## config.mk

```make
export PLATFORM = ihp-sg13g2
export DESIGN_NAME = waveform_loader_flat
export DESIGN_NICKNAME = d
export VERILOG_FILES = /design/src/rtl/waveform_loader_pkg.sv /design/src/rtl/waveform_loader_if.sv /design/src/rtl/sync_2ff.sv /design/src/rtl/waveform_loader.sv /design/src/flat_wrapper.sv
export SDC_FILE = /design/constraint.sdc
export NUM_CORES = 1
export LEC_CHECK = 0
export BUFFER_PORTS_ARGS = -buffer_cell sg13g2_buf_4
export CORE_ASPECT_RATIO = 0.8
export CORE_MARGIN = 25
export CORE_UTILIZATION = 60
export CTS_BUF_LIST = sg13g2_buf_4 sg13g2_buf_8 sg13g2_buf_16
export CTS_CLUSTER_SIZE = 8
export DETAILED_ROUTE_END_ITERATION = 8
export PLACE_DENSITY = 0.93
export REMOVE_ABC_BUFFERS = 1
export SYNTH_ARGS = -nofsm -noshare
export SYNTH_HDL_FRONTEND = slang
export SYNTH_SLANG_ARGS = --single-unit
```

## constraint.sdc

```tcl
create_clock -name clk -period 2.35 [get_ports clk]
set_input_delay 0.235 -clock clk [delete_from_list [all_inputs] [get_ports clk]]
set_output_delay 0.235 -clock clk [all_outputs]
set_load 0.01 [all_outputs]
```

## src/rtl/waveform_loader_pkg.sv

```systemverilog
// Shared defaults and FSM encoding for the waveform loader.
// No logic of its own; imported by the loader interface and top.
package waveform_loader_pkg;

    localparam int DEF_DATA_W = 16;
    localparam int DEF_ADDR_W = 16;
    localparam int DEF_DEPTH  = 65535;

    typedef enum logic {
        IDLE  = 1'b0,
        SHIFT = 1'b1
    } state_t;

endpackage

```

## src/rtl/waveform_loader_if.sv

```systemverilog
// Store-side and serial-link signals of the waveform loader, grouped as one bundle.
// master is the loader itself; slave is the host link plus the memory/status consumer.
interface waveform_loader_if
    import waveform_loader_pkg::*;
#(
    parameter int DATA_W = DEF_DATA_W,
    parameter int ADDR_W = DEF_ADDR_W
);

    logic              sclk;
    logic              cs_n;
    logic              mosi;
    logic              clear;
    logic [DATA_W-1:0] data_store;
    logic              store_valid;
    logic [ADDR_W-1:0] store_addr;
    logic              full;
    logic              overflow;
    logic              frame_err;
    logic              frame_done;
    logic [ADDR_W-1:0] frame_words;

    modport master (
        input  sclk, cs_n, mosi, clear,
        output data_store, store_valid, store_addr, full,
               overflow, frame_err, frame_done, frame_words
    );

    modport slave (
        output sclk, cs_n, mosi, clear,
        input  data_store, store_valid, store_addr, full,
               overflow, frame_err, frame_done, frame_words
    );

endinterface

```

## src/rtl/sync_2ff.sv

```systemverilog
// Single-bit two-flop synchronizer; 2 clk latency, no backpressure.
// Resets low so a line already low at reset exit never looks like a falling edge.
module sync_2ff (
    input  logic clk,
    input  logic rst_n,
    input  logic d,
    output logic q
);

    logic meta;

    always_ff @(posedge clk or negedge rst_n) begin
        if (!rst_n) begin
            meta <= 1'b0;
            q    <= 1'b0;
        end else begin
            meta <= d;
            q    <= meta;
        end
    end

endmodule

```

## src/rtl/waveform_loader.sv

```systemverilog
// Deserializes host serial words into sequential waveform-memory writes; store strobe 1 clk after final-bit detect.
// No backpressure: words arriving while full are dropped and flagged in overflow.
module waveform_loader
    import waveform_loader_pkg::*;
#(
    parameter int DATA_W = DEF_DATA_W,
    parameter int ADDR_W = DEF_ADDR_W,
    parameter int DEPTH  = DEF_DEPTH
) (
    input  logic              clk,
    input  logic              rst_n,
    waveform_loader_if.master bus
);

    localparam int                CNT_W    = $clog2(DATA_W + 1);
    localparam logic [CNT_W-1:0]  LAST_BIT = CNT_W'(DATA_W - 1);
    localparam logic [ADDR_W-1:0] DEPTH_A  = ADDR_W'(DEPTH);

    logic sclk_s, cs_s, mosi_s;
    logic sclk_q, cs_q, mosi_q;
    logic sclk_rise, cs_fall, cs_rise;

    state_t state, state_nxt;

    logic [DATA_W-1:0] shift_q, shift_nxt;
    logic [CNT_W-1:0]  bit_cnt;
    logic [ADDR_W-1:0] frame_cnt, frame_cnt_nxt;
    logic [ADDR_W-1:0] wr_addr;
    logic              shift_en, word_done, end_frame, part_err;
    logic              full;

    logic [DATA_W-1:0] data_store_q;
    logic [ADDR_W-1:0] store_addr_q, frame_words_q;
    logic              store_valid_q, overflow_q, frame_err_q, frame_done_q;

    sync_2ff u_sync_sclk (.clk(clk), .rst_n(rst_n), .d(bus.sclk), .q(sclk_s));
    sync_2ff u_sync_cs   (.clk(clk), .rst_n(rst_n), .d(bus.cs_n), .q(cs_s));
    sync_2ff u_sync_mosi (.clk(clk), .rst_n(rst_n), .d(bus.mosi), .q(mosi_s));

    // Edge pulses are registered; mosi is delayed alongside so it lines up with them.
    always_ff @(posedge clk or negedge rst_n) begin
        if (!rst_n) begin
            sclk_q    <= 1'b0;
            cs_q      <= 1'b0;
            mosi_q    <= 1'b0;
            sclk_rise <= 1'b0;
            cs_fall   <= 1'b0;
            cs_rise   <= 1'b0;
        end else begin
            sclk_q    <= sclk_s;
            cs_q      <= cs_s;
            mosi_q    <= mosi_s;
            sclk_rise <= sclk_s & ~sclk_q;
            cs_fall   <= ~cs_s & cs_q;
            cs_rise   <= cs_s & ~cs_q;
        end
    end

    always_ff @(posedge clk or negedge rst_n) begin
        if (!rst_n) begin
            state <= IDLE;
        end else begin
            state <= state_nxt;
        end
    end

    always_comb begin
        state_nxt = state;
        case (state)
            IDLE:    if (cs_fall) state_nxt = SHIFT;
            SHIFT:   if (cs_rise) state_nxt = IDLE;
            default: state_nxt = IDLE;
        endcase
    end

    // A final bit landing together with cs_n rise still completes and is counted.
    always_comb begin
        shift_en      = 1'b0;
        word_done     = 1'b0;
        end_frame     = 1'b0;
        part_err      = 1'b0;
        shift_nxt     = {shift_q[DATA_W-2:0], mosi_q};
        frame_cnt_nxt = frame_cnt;
        if (state == SHIFT) begin
            shift_en  = sclk_rise;
            word_done = sclk_rise && (bit_cnt == LAST_BIT);
            end_frame = cs_rise;
            part_err  = cs_rise && !word_done && (sclk_rise || (bit_cnt != '0));
            if (word_done && !(&frame_cnt)) begin
                frame_cnt_nxt = frame_cnt + 1'b1;
            end
        end
    end

    assign full = (wr_addr == DEPTH_A);

    always_ff @(posedge clk or negedge rst_n) begin
        if (!rst_n) begin
            shift_q   <= '0;
            bit_cnt   <= '0;
            frame_cnt <= '0;
        end else begin
            if (shift_en) begin
                shift_q <= shift_nxt;
            end
            if ((state == IDLE) || word_done) begin
                bit_cnt <= '0;
            end else if (shift_en) begin
                bit_cnt <= bit_cnt + 1'b1;
            end
            if ((state == IDLE) && cs_fall) begin
                frame_cnt <= '0;
            end else begin
                frame_cnt <= frame_cnt_nxt;
            end
        end
    end

    // clear outranks the post-store increment so a same-cycle clear rewinds to 0.
    always_ff @(posedge clk or negedge rst_n) begin
        if (!rst_n) begin
            wr_addr       <= '0;
            store_valid_q <= 1'b0;
            data_store_q  <= '0;
            store_addr_q  <= '0;
            overflow_q    <= 1'b0;
            frame_err_q   <= 1'b0;
            frame_done_q  <= 1'b0;
            frame_words_q <= '0;
        end else begin
            store_valid_q <= word_done && !full;
            if (word_done && !full) begin
                data_store_q <= shift_nxt;
                store_addr_q <= wr_addr;
            end
            if (bus.clear) begin
                wr_addr <= '0;
            end else if (store_valid_q) begin
                wr_addr <= wr_addr + 1'b1;
            end
            if (bus.clear) begin
                overflow_q <= 1'b0;
            end else if (word_done && full) begin
                overflow_q <= 1'b1;
            end
            if (bus.clear) begin
                frame_err_q <= 1'b0;
            end else if (part_err) begin
                frame_err_q <= 1'b1;
            end
            frame_done_q <= end_frame;
            if (end_frame) begin
                frame_words_q <= frame_cnt_nxt;
            end
        end
    end

    assign bus.data_store  = data_store_q;
    assign bus.store_valid = store_valid_q;
    assign bus.store_addr  = store_addr_q;
    assign bus.full        = full;
    assign bus.overflow    = overflow_q;
    assign bus.frame_err   = frame_err_q;
    assign bus.frame_done  = frame_done_q;
    assign bus.frame_words = frame_words_q;

endmodule

```

## src/flat_wrapper.sv

```systemverilog
// flat-port wrapper written by rule: the top's interface ports become plain ports
module waveform_loader_flat import waveform_loader_pkg::*;
#(
    parameter int DATA_W = DEF_DATA_W,
    parameter int ADDR_W = DEF_ADDR_W,
    parameter int DEPTH  = DEF_DEPTH
)
  (clk, rst_n, bus_sclk, bus_cs_n, bus_mosi, bus_clear, bus_data_store, bus_store_valid, bus_store_addr, bus_full, bus_overflow, bus_frame_err, bus_frame_done, bus_frame_words);
  waveform_loader_if #(.DATA_W(DATA_W), .ADDR_W(ADDR_W)) bus_i ();
  input  logic clk;
  input  logic rst_n;
  input wire logic [$bits(bus_i.sclk)-1:0] bus_sclk;
  input wire logic [$bits(bus_i.cs_n)-1:0] bus_cs_n;
  input wire logic [$bits(bus_i.mosi)-1:0] bus_mosi;
  input wire logic [$bits(bus_i.clear)-1:0] bus_clear;
  output wire logic [$bits(bus_i.data_store)-1:0] bus_data_store;
  output wire logic [$bits(bus_i.store_valid)-1:0] bus_store_valid;
  output wire logic [$bits(bus_i.store_addr)-1:0] bus_store_addr;
  output wire logic [$bits(bus_i.full)-1:0] bus_full;
  output wire logic [$bits(bus_i.overflow)-1:0] bus_overflow;
  output wire logic [$bits(bus_i.frame_err)-1:0] bus_frame_err;
  output wire logic [$bits(bus_i.frame_done)-1:0] bus_frame_done;
  output wire logic [$bits(bus_i.frame_words)-1:0] bus_frame_words;
  assign bus_i.sclk = bus_sclk;
  assign bus_i.cs_n = bus_cs_n;
  assign bus_i.mosi = bus_mosi;
  assign bus_i.clear = bus_clear;
  assign bus_data_store = bus_i.data_store;
  assign bus_store_valid = bus_i.store_valid;
  assign bus_store_addr = bus_i.store_addr;
  assign bus_full = bus_i.full;
  assign bus_overflow = bus_i.overflow;
  assign bus_frame_err = bus_i.frame_err;
  assign bus_frame_done = bus_i.frame_done;
  assign bus_frame_words = bus_i.frame_words;
  waveform_loader #(.DATA_W(DATA_W), .ADDR_W(ADDR_W), .DEPTH(DEPTH)) u_core (.clk(clk), .rst_n(rst_n), .bus(bus_i));
endmodule
```

## ihp-sg13g2_excerpts/config.mk

```make
# From ihp-sg13g2/config.mk (excerpt)
# The design's config.mk overrides what is set with ?=.
export DONT_USE_CELLS += \
sg13g2_lgcp_1 \
sg13g2_sighold \
sg13g2_slgcp_1 \
sg13g2_dfrbp_2
export IO_PLACER_V ?= Metal2
export IO_PLACER_H ?= Metal3
export MIN_ROUTING_LAYER    ?= Metal2
export MAX_ROUTING_LAYER    ?= Metal5
```

## ihp-sg13g2_excerpts/tech.lef

```lef
# From ihp-sg13g2/lef/sg13g2_tech.lef (excerpt)
LAYER Metal1
  TYPE ROUTING ;
  DIRECTION HORIZONTAL ;
  PITCH 0.42 ;
  WIDTH 0.16 ;
END Metal1
LAYER Metal2
  TYPE ROUTING ;
  DIRECTION VERTICAL ;
  PITCH 0.48 ;
  WIDTH 0.20 ;
END Metal2
LAYER Metal3
  TYPE ROUTING ;
  DIRECTION HORIZONTAL ;
  PITCH 0.42 ;
  WIDTH 0.20 ;
END Metal3
LAYER Metal4
  TYPE ROUTING ;
  DIRECTION VERTICAL ;
  PITCH 0.48 ;
  WIDTH 0.20 ;
END Metal4
LAYER Metal5
  TYPE ROUTING ;
  DIRECTION HORIZONTAL ;
  PITCH 0.42 ;
  WIDTH 0.20 ;
END Metal5
# From ihp-sg13g2/lef/sg13g2_stdcell.lef (excerpt)
SITE CoreSite
  CLASS CORE ;
  SIZE 0.48 BY 3.78 ;
END CoreSite
```

## ihp-sg13g2_excerpts/setRC.tcl

```tcl
# From ihp-sg13g2/setRC.tcl (excerpt)
# Resistance in kohm and capacitance in pF, per um of wire. Final timing uses extracted values instead.
set_layer_rc -layer Metal2 -resistance 2.53519E-03 -capacitance 1.69121E-04
set_layer_rc -layer Metal3 -resistance 1.54329E-03 -capacitance 1.82832E-04
set_layer_rc -layer Metal4 -resistance 6.31424E-04 -capacitance 1.66454E-04
set_layer_rc -layer Metal5 -resistance 6.84051E-04 -capacitance 8.57431E-05
set_wire_rc -signal -resistance 2.07259E-03 -capacitance 1.73072E-04
set_wire_rc -clock -resistance 2.48603E-03 -capacitance 1.44812E-04
```

## ihp-sg13g2_excerpts/cells.lib

```liberty
/* Excerpt of the cell library that the flow read, with its values unchanged. Cells: for some kinds
   of gate, the type with the most instances after synthesis of run 1. Some cells of the worst setup
   path after layout of run 1 are included. Delay tables are given for some arcs of that path. Other
   cells, attributes and tables are omitted. */
/* ihp-sg13g2/lib/sg13g2_stdcell_typ_1p20V_25C.lib */
library (sg13g2_stdcell_typ_1p20V_25C) {
  delay_model : table_lookup;
  capacitive_load_unit (1,pf);
  leakage_power_unit : "1pW";
  time_unit : "1ns";
  voltage_unit : "1V";
  nom_temperature : 25;
  nom_voltage : 1.2;
  operating_conditions (sg13g2_stdcell_typ_1p20V_25C) {
    process : 1;
    temperature : 25;
    voltage : 1.2;
  }
  lu_table_template (TIMING_DELAY_7x7ds1) {
    variable_1 : input_net_transition;
    variable_2 : total_output_net_capacitance;
  }
  cell (sg13g2_buf_4) {
    area : 14.5152;
    pin (X) {
      direction : "output";
      function : "A";
      max_capacitance : 1.2;
      timing () {
        related_pin : "A";
        timing_sense : positive_unate;
        timing_type : combinational;
        cell_rise (TIMING_DELAY_7x7ds1) {
          index_1 ("0.0186, 0.0966, 0.174, 0.3294, 0.6408, 1.263, 2.5074");
          index_2 ("0.001, 0.0936, 0.156, 0.2592, 0.432, 0.72, 1.2");
          values ( \
            "0.0708627, 0.146472, 0.190494, 0.262318, 0.382614, 0.582578, 0.915767", \
            "0.112562, 0.189354, 0.233147, 0.305124, 0.425221, 0.625319, 0.958699", \
            "0.142069, 0.221334, 0.264958, 0.336668, 0.456993, 0.657009, 0.989728", \
            "0.186016, 0.270647, 0.313167, 0.384914, 0.504516, 0.704125, 1.03711", \
            "0.250398, 0.343617, 0.387176, 0.458528, 0.576566, 0.774763, 1.10751", \
            "0.343592, 0.452729, 0.497676, 0.567669, 0.685707, 0.882699, 1.21466", \
            "0.476174, 0.609273, 0.659483, 0.731131, 0.84833, 1.04444, 1.3752" \
          );
        }
      }
    }
    pin (A) {
      direction : "input";
      capacitance : 0.00370215;
    }
  }
  cell (sg13g2_dfrbpq_1) {
    area : 48.9888;
    cell_leakage_power : 510.516;
    pin (Q) {
      direction : "output";
      function : "IQ";
      max_capacitance : 0.3;
      timing () {
        related_pin : "CLK";
        timing_sense : non_unate;
        timing_type : rising_edge;
        cell_rise (TIMING_DELAY_7x7ds1) {
          index_1 ("0.0186, 0.0966, 0.174, 0.3294, 0.6408, 1.263, 2.5074");
          index_2 ("0.001, 0.0234, 0.039, 0.0648, 0.108, 0.18, 0.3");
          values ( \
            "0.156312, 0.221556, 0.264872, 0.336742, 0.456284, 0.655461, 0.98727", \
            "0.193883, 0.259702, 0.303134, 0.374646, 0.494267, 0.693571, 1.02603", \
            "0.219552, 0.28525, 0.328671, 0.400172, 0.519756, 0.718981, 1.05283", \
            "0.258003, 0.323679, 0.367198, 0.438686, 0.558207, 0.75734, 1.0894", \
            "0.313349, 0.378983, 0.422406, 0.494019, 0.613563, 0.812697, 1.14462", \
            "0.389671, 0.455303, 0.498808, 0.570266, 0.689911, 0.889149, 1.22102", \
            "0.492522, 0.55849, 0.601935, 0.673454, 0.793027, 0.992345, 1.32417" \
          );
        }
      }
    }
    pin (CLK) {
      direction : "input";
      capacitance : 0.00276968;
    }
    pin (D) {
      direction : "input";
      capacitance : 0.00141962;
    }
    pin (RESET_B) {
      direction : "input";
      capacitance : 0.00508666;
    }
    ff (IQ,IQN) {
      clear : "RESET_B'";
      clocked_on : "CLK";
      next_state : "D";
    }
  }
  cell (sg13g2_mux2_1) {
    area : 18.144;
    cell_leakage_power : 246.339;
    pin (X) {
      direction : "output";
      function : "(!S*A0)+(S*A1)";
      max_capacitance : 0.3;
    }
    pin (A0) {
      direction : "input";
      capacitance : 0.00278055;
    }
    pin (A1) {
      direction : "input";
      capacitance : 0.00288461;
    }
    pin (S) {
      direction : "input";
      capacitance : 0.00505031;
    }
  }
  cell (sg13g2_nor2_1) {
    area : 7.2576;
    cell_leakage_power : 82.9235;
    pin (Y) {
      direction : "output";
      function : "!(A+B)";
      max_capacitance : 0.3;
    }
    pin (A) {
      direction : "input";
      capacitance : 0.00304068;
    }
    pin (B) {
      direction : "input";
      capacitance : 0.00291906;
    }
  }
  cell (sg13g2_or2_1) {
    area : 9.072;
    pin (X) {
      direction : "output";
      function : "(A+B)";
      max_capacitance : 0.3;
      timing () {
        related_pin : "B";
        timing_sense : positive_unate;
        timing_type : combinational;
        cell_fall (TIMING_DELAY_7x7ds1) {
          index_1 ("0.0186, 0.0966, 0.174, 0.3294, 0.6408, 1.263, 2.5074");
          index_2 ("0.001, 0.0234, 0.039, 0.0648, 0.108, 0.18, 0.3");
          values ( \
            "0.0860163, 0.150795, 0.186651, 0.244755, 0.340859, 0.500857, 0.767174", \
            "0.117977, 0.183621, 0.219802, 0.277703, 0.373874, 0.533891, 0.800031", \
            "0.140645, 0.207804, 0.244218, 0.302437, 0.398807, 0.558768, 0.825166", \
            "0.173712, 0.24389, 0.280525, 0.338969, 0.435678, 0.595908, 0.862273", \
            "0.219241, 0.296161, 0.333912, 0.39195, 0.488291, 0.648049, 0.914875", \
            "0.278542, 0.368128, 0.406942, 0.465618, 0.561354, 0.720658, 0.987016", \
            "0.355177, 0.464747, 0.507278, 0.568846, 0.667107, 0.827075, 1.09223" \
          );
        }
      }
    }
    pin (A) {
      direction : "input";
      capacitance : 0.00246875;
    }
    pin (B) {
      direction : "input";
      capacitance : 0.00229712;
    }
  }
}
```

---- Word level (Yosys, flattened, before mapping) ----
Cells that the tools add are included.
storage, ports and cells
  bits in registers ....................... 117
  input port bits ......................... 6
  output and inout port bits .............. 53
cells by class
  add/subtract/negate cells ............... 3
  equality and inequality tests ........... 2
  multiplexer cells ....................... 18
  bitwise logic cells ..................... 7
  reduce and logical (&&, ||, !) cells .... 18
operator list
  kind                                                 count
  two-way mux 16 bit                                   5
  adder 16 x 1 -> 16 bit, second input constant        2
  equality test 16 bit, second input constant          1
  AND reduction 16 bit                                 1
  two-way mux 1 bit                                    10
  two-way mux 5 bit                                    2
  nonzero test 2 bit                                   4
  logical AND 1 bit                                    7
  adder 5 x 1 -> 5 bit, second input constant          1
  equality test 5 x 4 -> 1 bit, second input constant  1
  nonzero test 5 bit                                   1
  NOT 1 bit                                            4
  AND 1 bit                                            3
  logical NOT 1 bit                                    3
  logical OR 1 bit                                     2
  case mux 1 bit (2 select lines)                      1

---- Longest topological paths before layout ----
Gate-level depths: netlist of run 1.
  depth after elaboration ................. 8
  depth in mapped cells ................... 9
  mapped depth without buffers ............ 5

---- Modules after synthesis ----
Synthesis of run 1 repeated with hierarchy kept, for this count alone.
second synthesis, totals
  cell total of the unflattened synthesis .. 380
  area, all modules ....................... 8,678.2 um2
modules (own cells, without submodules)
  module           times used  cells an instance  area each (um2)  seq. area each (um2)
  waveform_loader  1           374                8,384.3          5,437.8
  sync_2ff         3           2                  98.0             98.0

---- Least setup slack after synthesis of run 1 ----
No wires, ideal clock.
  path kind ............................... reg2reg
  start point ............................. reg u_core.wr_addr[6]
  end point ............................... reg u_core.store_addr_q[4] (netlist: u_core.bus.store_addr[4])
  arrival time ............................ 1.141 ns
  required time ........................... 2.228 ns
  path slack .............................. 1.087 ns
  cell stages (with the launch flop) ...... 8
  period minus slack after synthesis ...... 1.263 ns
  path through ............................ dfrbpq_1 > nand3_1 > or2_1 > nor4_2 > nand2b_2 > buf_8 > buf_16 > mux2_1
on the way
  longest elaborated chain between the ends .. 3
ends and longest elaborated chain
  what                    line                    source
  start, declared         waveform_loader.sv:28   logic [ADDR_W-1:0] wr_addr;
  start signal, assigned  waveform_loader.sv:139  wr_addr <= wr_addr + 1'b1;
  equality test 16 bit    waveform_loader.sv:95   assign full = (wr_addr == DEPTH_A);
  via bus_full            flat_wrapper.sv:19      output wire logic [$bits(bus_i.full)-1:0] bus_full;
  logical NOT 1 bit       waveform_loader.sv:132  if (word_done && !full) begin
  logical AND 1 bit       waveform_loader.sv:132
  end signal, assigned    waveform_loader.sv:134  store_addr_q <= wr_addr;
  end, declared           waveform_loader.sv:33   logic [ADDR_W-1:0] store_addr_q, frame_words_q;
The timed path passes the listed nets, and every way through them passes these cells.
A chain may end at the register's enable or synchronous reset.

---- Final worst setup path of run 1 ----
  start point ............................. reg u_core.wr_addr[6]
  end point ............................... out bus_full
on the way
  longest elaborated chain between the ends .. 1
ends and longest elaborated chain
  what                  line
  equality test 16 bit  waveform_loader.sv:95
  end, declared         flat_wrapper.sv:19
No other way between the ends.

---- Cells and area after synthesis of run 1, for the excerpt's cell types ----
cells by type
  cell                           count  area of all instances (um2)
  dfrbpq_1                       117    5,731.7
  mux2_1                         47     852.8
  nor2_1                         41     297.6
  or2_1                          2      18.1
  types not in the excerpt (24)  172    1,879.7
  all cells                      379    8,779.8

---- Slew, load and delay along the final worst setup path of run 1 ----
With extracted wires. A load is pins plus wire; the timer also models wire resistance, so a delay can differ from the table's value at that load.
launch
  path kind ............................... reg2out
  launch clock arrival .................... 0.5391 ns
arcs
  cell      arc       edges         input wire delay (ns)  input slew (ns)  load (pF)  cell delay (ns)
  dfrbpq_1  CLK -> Q  rise -> rise  0.0000                 0.0334           0.0280     0.2412
  nand3_1   A -> Y    rise -> fall  0.0003                 0.1192           0.0191     0.1976
  or2_1     B -> X    fall -> fall  0.0004                 0.1851           0.0113     0.1741
  nor4_2    A -> Y    fall -> rise  0.0001                 0.0546           0.0152     0.2083
  buf_4     A -> X    rise -> rise  0.0001                 0.1933           0.0175     0.1616
end of the path
  arrival time ............................ 1.5230 ns
  required time ........................... 2.1150 ns
  path slack .............................. 0.5920 ns

==> results of run 1 <==
-- path summary, 6_finish.rpt --
check / end / slack, ns / from
max: bus_full / 0.59 / u_core.wr_addr[6]
min: u_core.shift_q[13] / 0.03 / rst_n
max reg2reg: u_core.bus.data_store[8] / 0.74 / u_core.wr_addr[6]
min reg2reg: u_core.u_sync_cs.q / 0.19 / u_core.u_sync_cs.meta
max in group asynchronous: u_core.shift_q[3] / 1.73 / rst_n
min in group clk: u_core.u_sync_sclk.meta / 0.16 / bus_sclk
-- final cells by class --
class                   count  area (um2)  area share
flip-flops and latches    117        5730       0.526
clock buffers              49        1200       0.110
repair buffers             94        1140       0.105
clock inverters            11        59.9     0.00549
inverters                   9        49.0     0.00449
multi-input cells         237        2720       0.249
-- repair_timing --
item | 4_1_cts | 5_1_grt
hold buffers | 4 | 0
setup endpoints to repair | 0 | 0
endpoints found under the hold margin | 9 | 0
setup buffers | 0 | 0
gates resized for setup | 0 | 0
-- sequential cells by signal, summed over array words and instances (netlist names), 5 cells and up --
| name | flops |
|---|---|
| u_core.bus.data_store | 16 |
| u_core.shift_q | 15 |
| u_core.wr_addr | 16 |
| u_core.frame_cnt | 16 |
| u_core.bus.frame_words | 16 |
| u_core.bit_cnt | 5 |
| u_core.bus.store_addr | 16 |
-- per-layer routing --
| metal | wire length (um) | vias to the layer above |
|---|---|---|
| Metal5 | 56 | - |
| Metal4 | 200 | 7 |
| Metal3 | 6220 | 49 |
| Metal2 | 8110 | 1493 |
| Metal1 | - | 1658 |
-- cell usage in the layout, fill, tap and decap left out, types with 8 or more instances in the layout --
cell | Yosys | layout
nand3_1 | 13 | 13
nand2_1 | 26 | 26
dfrbpq_1 | 117 | 117
mux2_1 | 47 | 47
buf_16 | 3 | 16
and2_1 | 8 | 8
o21ai_1 | 17 | 17
nor2_1 | 41 | 41
inv_1 | 9 | 20
xnor2_1 | 13 | 13
nand4_1 | 13 | 13
nor2b_1 | 12 | 12
buf_1 | 9 | 31
xor2_1 | 17 | 17
buf_4 | 0 | 91
-- critical path, delay by kind of cell (launching register included) --
family                 cells  cell delay, ns
DFF                        1            0.24
buffers and inverters      1            0.16
and+or+nand+nor            3            0.58
-- power by group through the flow --
stage	Combinational [mW]	Clock (mW)	Sequential, mW
2_1_floorplan	0.0764	0	2.90
3_3_place_gp	0.138	0	2.90
3_5_place_dp	0.141	0	2.91
4_1_cts	0.148	2.24	2.88
5_1_grt	0.164	2.37	2.89
6_report	0.147	2.23	2.88
-- cell families (layout without fill, tap and decap cells) --
family                    count (synthesis)  count (layout)  synth area share
AOI/OAI and AO/OA                        25              25            0.0260
xor gates and xnor gates                 30              30            0.0496
buffers and inverters                    25             163            0.0376
DFF                                     117             117             0.653
muxes                                    47              47            0.0971
and+or+nand+nor                         135             135             0.137
-- through the flow --
| step | util | hold slack [ns] | setup WS (ns) | cells |
|---|---|---|---|---|
| 2_1_floorplan | - | 0.184 | 0.896 | 363 |
| 4_1_cts | 0.767 | 0.0212 | 0.597 | 517 |
| 3_5_place_dp | 0.673 | 0.184 | 0.834 | 453 |
| 5_1_grt | 0.767 | 0.0186 | 0.512 | 517 |
| 6_report | 0.767 | 0.0338 | 0.592 | 517 |
| 3_3_place_gp | 0.673 | 0.184 | 0.903 | 453 |
==> impl_metrics.csv, run 1 <==
group,metric,value,unit
yosys,synth.most_common_cell,"dfrbpq_1",
cts,cts_tree,"built",
timing,fin_crit,1.76,ns
timing,finalCritPeriodShare,0.748,
cts,h-tree-depth,5,
yosys,yosys_warnings,1,
final_layout,drive_gt1_frac,0.219,
hold_path,hp-class,"primary input to asynchronous set/reset pin",
yosys,synthFlopType,"dfrbpq_1",
grt,antenna_found_initial,0,
timing,fin_worst_skew,0.00986,ns
pwr,p_int,4.46,mW
cts,cts_buffers,49,
placed_design,port-buffer-count,58,
drt,drtPass1Iterations,4,
yosys,synth_area,8780,um2
drt,drtIter0Drc,180,
yosys,synth_commonest_cells,"dfrbpq_1 (117), mux2_1 (47), nor2_1 (41)",
placed_design,dpl.hpwl,10000,um
pwr,total_power,5.25,mW
worst_setup_path,cp_max_fo,5,
pwr,switching_share,0.152,
grt,grt_pass1_vias,3425,
cts,clockBufferDepth,3,
timing,setup_violations,0,
grt,grt_pass1_wl,23500,um
pwr,ir_worst_vdd,6.41,mV
worst_setup_path,crit_required,2.12,ns
cts,cts.sinks,117,
timing,drv_slew,0,
worst_setup_path,crit_arrival,1.52,ns
timing,slew_headroom,0.864,
timing,hold_viol_final,0,
placed_design,place_area,9570,um2
worst_setup_path,path_cells,"nand3_1 -> or2_1 -> nor4_2 -> buf_4",
grt,use_metal4,0,
drt,drc,0,
floorplan,dieArea,29300,um2
grt,grt_usage,0.0711,
final_layout,antennaDiodeCount,0,
floorplan,tap_cells,0,
pwr,p_per_area,482,nW/um2
worst_setup_path,slowest_delay,0.24,ns
placed_design,routabilityCongestion,0.494,
yosys,avgSynthCellArea,23.2,um2
final_layout,area_growth,24.2,%
floorplan,initial_core_util,0.617,
yosys,ys_ff_latch,117,
pwr,p_clk_frac,0.424,
floorplan,fp.dieH,158,um
worst_setup_path,critical_path_class,"register to output pin",
worst_setup_path,crit_path_start_kind,"register",
timing,worstMarginPinSlew,0.341,ns
cts,root_buffer,"buf_4",
grt,grt_overflow,0,
drt,drt_wl_total,14600,um
pwr,p_leak,309,nW
yosys,synth_cell_types,28,
pwr,p_comb_frac,0.028,
floorplan,num_rows,28,
final_layout,fin_nets,514,
timing,fmax,569,MHz
final_layout,fill_cells,505,
drt,ant_nets,0,
yosys,ys_seq_area_frac,0.653,
worst_setup_path,slowest_stage,"dfrbpq_1",
pwr,seqPwrFrac,0.548,
grt,grt.busiest_layer,"Metal2",
yosys,synth_area_leaders,"dfrbpq_1 (65%), mux2_1 (9.7%), nor2_1 (3.4%), xor2_1 (2.8%), nand2_1 (2.1%)",
grt,grt_util_metal2,0.184,
run,cap_violations,0,
final_layout,final_area,10900,um2
grt,grtUsagemetal3,0.109,
yosys,yosys.area.top_type,"dfrbpq_1",
floorplan,core-area,14200,um2
floorplan,die_x,185,um
grt,grt_max_degree,17,
yosys,synth_cells,379,
floorplan,ios,59,
worst_setup_path,ff2ff_path_depth,6,
pwr,switchingPower,0.798,mW
timing,drv_fanout,1,
status,status,"complete, but fails checks",
status,failed_checks,"fanout limit",
cts,clkTransAtPathRegs,0.03,ns
timing,grt_setup_unrepaired,"false",
drt,vias,3207,
drt,vias_per_cell,6.20,
cts,clk_latency,0.54,ns
drt,routedWlPerCell,28.2,um
timing,fin_setup_tns,0,ns
worst_setup_path,cp-end-kind,"output pin",
yosys,synth_top_area_frac,0.653,
No activity file was read; power rests on OpenSTA's default activity.
==> run 2: changes to the inputs <==
Settings changed: ABC_AREA from default to 1, CORE_UTILIZATION 60 to 51, PLACE_DENSITY 0.93 to 0.85.
Clock period 2.35 ns to 1.5 ns, I/O delays scaled along.
==> run 2 against run 1 <==
Net effect:
- the flow still finishes with violations (fanout limit)
- sequential share of layout area shrank 2.3 points
- sequential power grew 62%
- count of clock-buffer cells in the layout is the same
- setup slack lost 0.53 ns
- via count grew 4.6%
- largest cell class unchanged
- highest routed layer unchanged
==> impl_metrics.csv, run 2 <==
group,metric,value,unit
status,status,"complete, but fails checks",
status,failed_checks,"fanout limit",
hold_path,hp-class,"register to register",
worst_setup_path,critical_path_class,"register to register",
cts,root_buffer,"buf_8",
yosys,avgSynthCellArea,21.0,um2
final_layout,mostFrequentLayoutCell,"dfrbpq_1",
floorplan,dieArea,32200,um2
cts,clockBufferDepth,3,
yosys,synth_cell_types,27,
drt,drt_wl_total,14800,um
floorplan,initial_core_util,0.522,
floorplan,ios,59,
drt,drtPass1Iterations,4,
worst_setup_path,crit_path_start_kind,"register",
drt,wl_metal2,8430,um
yosys,synth_comb_area_leader,"simple AND/OR/NAND/NOR gates",
drt,drc,0,
drt,wl_metal3,6050,um
cts,cts_tree,"built",
drt,ant_nets,0,
final_layout,fin_nets,569,
yosys,yosys.area.top_type,"dfrbpq_1",
final_layout,drive_gt1_frac,0.252,
floorplan,num_rows,30,
timing,worstMarginPinSlew,0.232,ns
yosys,synthFlopType,"dfrbpq_1",
drt,routedWlPerCell,25.8,um
final_layout,layout_common_cells,"dfrbpq_1 (112), nor2_1 (60), buf_4 (60)",
worst_setup_path,cp-end-kind,"register",
yosys,ys_ff_latch,117,
pwr,p_per_area,830,nW/um2
yosys,synth_compound_area_frac,0.0402,
worst_setup_path,path_cells,"nand2_2 -> nor2b_2 -> nand4_1 -> buf_4 -> nor3_2 -> nand3_1 -> nor3_2 -> buf_1 -> a21oi_1 -> nor2b_2",
worst_setup_path,critical_path.n_buffers_inverters,2,
grt,grt_usage,0.0616,
worst_setup_path,cp_max_fo,5,
cts,clk_latency,0.36,ns
worst_setup_path,crit_required,1.75,ns
yosys,yosys_warnings,1,
drt,vias,3354,
final_layout,final_area,11400,um2
timing,finalCritPeriodShare,0.956,
yosys,synth_commonest_cells,"dfrbpq_1 (117), nor2_1 (61), mux2_1 (40)",
floorplan,tap_cells,0,
worst_setup_path,crit_arrival,1.68,ns
drt,vias_per_cell,5.86,
timing,fin_worst_skew,0.00522,ns
timing,hold_slack,0.189,ns
grt,grt_overflow,0,
timing,setup_violations,0,
yosys,synth_mux_area_frac,0.0874,
timing,fmax,697,MHz
final_layout,area_growth,34.0,%
grt,antenna_found_initial,0,
yosys,synth.most_common_cell,"dfrbpq_1",
cts,cts_buffers,49,
placed_design,routabilityCongestion,0.476,
grt,grt_max_degree,17,
placed_design,pre_cts_slack,0.0204,ns
yosys,synthXorXnorAreaFrac,0.0102,
floorplan,fp.dieH,166,um
worst_setup_path,slowest_delay,0.21,ns
yosys,synthSimpleGateAreaFrac,0.154,
cts,cts.sinks,117,
placed_design,dpl.hpwl,10300,um
drt,wl_metal4,272,um
worst_setup_path,slowest_stage,"dfrbpq_2",
yosys,ys_seq_area_frac,0.672,
final_layout,final_util,0.700,
worst_setup_path,cp_top_family,"simple AND/OR/NAND/NOR gates",
floorplan,die_x,195,um
grt,grt_pass1_vias,3455,
timing,drv_slew,0,
timing,drv_fanout,1,
timing,fin_crit,1.43,ns
yosys,synth_top_area_frac,0.672,
timing,hold_viol_final,0,
cts,clkTransAtPathRegs,0.02,ns
yosys,synth_area_leaders,"dfrbpq_1 (67%), mux2_1 (8.5%), nor2_1 (5.2%), nand2_1 (3.2%), a21oi_1 (3.0%)",
grt,grt_pass1_wl,23300,um
floorplan,core-area,16300,um2
yosys,synth_area,8530,um2
run,cap_violations,0,
timing,setup_ws,0.0662,ns
timing,slew_headroom,0.908,
yosys,synth_cells,407,
placed_design,port-buffer-count,58,
drt,drtIter0Drc,203,
timing,fin_setup_tns,0,ns
placed_design,place_area,9640,um2
pwr,ir_worst_vdd,5.54,mV
cts,h-tree-depth,5,
final_layout,antennaDiodeCount,0,
pwr,p_leak,415,nW
-- run 2: power breakdown --
group          total (mW)  switching (mW)  internal [mW]
Combinational       0.402           0.183          0.219
Sequential           4.68           0.113           4.57
Clock                4.40            1.23           3.17
-- run 2: path summary, 6_finish.rpt --
kind                       cells past startpoint            startpoint                 endpoint  slack [ns]
max                                           10     u_core.wr_addr[0]       u_core.wr_addr[13]        0.07
min reg2reg                                    0  u_core.u_sync_mosi.q            u_core.mosi_q        0.19
max reg2reg                                   10     u_core.wr_addr[0]       u_core.wr_addr[13]        0.07
min in group asynchronous                      2                 rst_n       u_core.wr_addr[10]        0.36
max in group asynchronous                      4                 rst_n  u_core.u_sync_mosi.meta        0.63
min                                            0  u_core.u_sync_mosi.q            u_core.mosi_q        0.19
-- run 2: routing by layer --
layer | up-vias | share of wire | GRT usage
Metal1 | 1756 | - | -
Metal2 | 1519 | 0.57 | 0.162
Metal3 | 75 | 0.41 | 0.0925
Metal4 | 4 | 0.018 | 0
Metal5 | - | 0.0013 | 0
-- run 2: repair_timing --
action | 4_1_cts | 5_1_grt
endpoints found under the setup margin | 1 | 61
gates cloned | 0 | 0
hold buffers | 5 | 0
setup buffers | 0 | 11
resized for setup | 1 | 14
pin swaps | 0 | 12
hold endpoints to repair | 8 | 0
-- run 2: worst reg2reg max path: cells and delay by family (launching register included) --
family / cells / stage delay, ns
AO/OA/AOI/OAI: 1 / 0.06
flip-flops: 1 / 0.21
buffers and inverters: 2 / 0.23
AND/OR/NAND/NOR: 7 / 0.83
-- run 2: cell type report --
cell class / instances / area (um2)
Multi-Input combinational cell: 241 / 2530
Clock inverter: 11 / 59.9
Clock buffer: 49 / 1500
Sequential cell: 117 / 5740
Timing Repair Buffer: 117 / 1390
Fill cell: 671 / 4900
Inverter: 37 / 210
-- run 2: cells by family (layout without fill, tap and decap cells) --
logic type,count (synthesis),in the layout
xor gates and xnor gates,6,6
buffers and inverters,49,214
muxes,41,41
DFF,117,117
AOI/OAI and AO/OA,36,36
and+or+nand+nor,158,158
-- run 2: through the flow --
stage	total power [mW]	std cells
finish	9.48	572
detailed placement	5.11	496
global placement	5.09	496
floorplan	4.86	395
global route	9.76	572
CTS	9.53	561
==> run 3: changes to the inputs <==
Settings changed: CORE_ASPECT_RATIO 0.8 to default.
==> run 3 against run 2 <==
Net effect:
- the run still ends with fanout limit unresolved
- die area shrank 0.25%
- global-route usage grew 0.20 points
- count of clock-buffer cells in the layout is the same
- clock skew grew 0.0079 ns
- clock power shrank 20%
- worst hold slack lost 0.11 ns
==> impl_metrics.csv, run 3 (synthesis gave the netlist of run 2 again) <==
group,metric,value,unit
floorplan,die_x,179,um
cts,clockBufferDepth,3,
timing,slew_headroom,0.871,
run,cap_violations,0,
worst_setup_path,crit_path_start_kind,"register",
final_layout,mostFrequentLayoutCell,"dfrbpq_1",
final_layout,finalNonFillerCells,596,
placed_design,port-buffer-count,58,
final_layout,regArea,5750,um2
cts,root_buffer,"buf_4",
final_layout,final_util,0.704,
timing,worstMarginPinSlew,0.324,ns
placed_design,routabilityCongestion,0.498,
pwr,p_leak,400,nW
drt,drtIter0Drc,172,
timing,finalCritPeriodShare,1.00,
drt,vias,3484,
floorplan,tap_cells,0,
hold_path,hold_depth,2,
worst_setup_path,slowest_stage,"nand3_1",
worst_setup_path,critical_path_class,"register to register",
final_layout,multi_input_area,2530,um2
worst_setup_path,crit_arrival,1.93,ns
pwr,ir_worst_vdd,4.94,mV
drt,drt_wl_total,15500,um
grt,grt_pass1_vias,3467,
timing,fin_crit,1.50,ns
final_layout,layout_common_cells,"dfrbpq_1 (105), buf_4 (91), buf_1 (68)",
placed_design,dpl.hpwl,9970,um
final_layout,area_growth,32.5,%
drt,ant_nets,0,
drt,drtPass1Iterations,4,
worst_setup_path,crit_required,1.93,ns
hold_path,hp-class,"primary input to register",
final_layout,fill_cells,645,
timing,grt_setup_unrepaired,"true",
worst_setup_path,cp_num_cells,11,
floorplan,dieArea,32200,um2
timing,fin_worst_skew,0.0131,ns
floorplan,core-area,16000,um2
drt,vias_per_cell,5.85,
final_layout,antennaDiodeCount,0,
worst_setup_path,ff2ff_path_depth,11,
worst_setup_path,cp_max_fo,4,
floorplan,ios,59,
final_layout,fin_nets,593,
cts,cts_buffers,49,
timing,fmax,667,MHz
cts,cts_tree,"built",
grt,grt_max_degree,17,
floorplan,fp.dieH,179,um
cts,cts.sinks,117,
floorplan,num_rows,33,
worst_setup_path,cp_top_family,"simple AND/OR/NAND/NOR gates",
worst_setup_path,critical_path.n_buffers_inverters,3,
status,failed_checks,"fanout limit",
worst_setup_path,cp-end-kind,"register",
placed_design,dpl.cell_count,495,
cts,h-tree-depth,5,
cts,clk_latency,0.55,ns
drt,drc,0,
timing,drv_fanout,1,
worst_setup_path,path_cells,"nand2_2 -> inv_2 -> nand4_1 -> buf_2 -> nor3_2 -> nand3_1 -> nor3_2 -> buf_2 -> and2_1 -> nor2_1 -> nor2b_2",
pwr,p_per_area,759,nW/um2
status,status,"complete, but fails checks",
cts,clkTransAtPathRegs,0.04,ns
grt,grt_overflow,0,
timing,hold_viol_final,0,
floorplan,initial_core_util,0.532,
grt,antenna_found_initial,0,
timing,drv_slew,0,
worst_setup_path,slowest_delay,0.23,ns
timing,hold_slack,0.0751,ns
grt,grt_pass1_wl,23200,um
drt,routedWlPerCell,26.0,um
final_layout,drive_gt1_frac,0.258,
grt,grt_usage,0.0636,
timing,setup_violations,0,
==> run 3: cell types whose count changed in the layout (fill, tap and decap cells not counted), moves of 4 or more <==
cell | before | now
dfrbpq_2 | 5 | 12
buf_1 | 45 | 68
buf_4 | 60 | 91
buf_2 | 4 | 8
dfrbpq_1 | 112 | 105
buf_8 | 36 | 2
==> run 3: timing repair <==
item,4_1_cts,5_1_grt
hold buffers,5,0
endpoints found under the hold margin,41,0
gates resized for setup,10,17
setup endpoints to repair,6,40
pin swaps,4,11
setup buffers,5,31
gates cloned,0,0
==> run 3: power breakdown <==
group	total (mW)	internal (mW)	switching, mW
clock network	3.50	2.43	1.08
registers	4.67	4.56	0.113
logic	0.406	0.222	0.184
total	8.58	7.20	1.37
==> run 3: layer usage <==
layer,track usage,vias to the layer above,wire (um)
Metal2,0.163,1584,8570
Metal5,0,-,0
Metal3,0.0975,85,6470
Metal4,0.00128,0,455
Metal1,-,1815,-
==> run 3: layout make-up <==
cell class	count	share of cell area
clock buffer	49	0.107
clock inverter	11	0.00530
inverter	37	0.0188
multi-input combinational	241	0.224
sequential	117	0.509
timing repair buffer	141	0.136
==> run 3: final timing paths <==
kind	end	slack, ns	startpoint
setup / recovery	u_core.wr_addr[13]	0.0005	u_core.wr_addr[3]
hold / removal	u_core.u_sync_cs.meta	0.08	bus_cs_n
setup reg to reg	u_core.wr_addr[13]	0.0005	u_core.wr_addr[3]
hold reg to reg	u_core.mosi_q	0.19	u_core.u_sync_mosi.q
max in group asynchronous	u_core.bus.data_store[2]	0.82	rst_n
min in group asynchronous	u_core.bus.frame_words[9]	0.34	rst_n
==> run 3: stage by stage <==
step	total power, mW	setup WS (ns)	instance area [um2]	TNS [ns]
after global routing	8.86	-0.118	11300	-0.623
after floorplan	4.86	-0.963	8430	-30.69
after detailed placement	5.11	-0.00561	9600	-0.0113
after CTS	8.60	0.000289	11000	0
final	8.58	0.000513	11300	0
after global placement	5.09	0.0703	9600	0
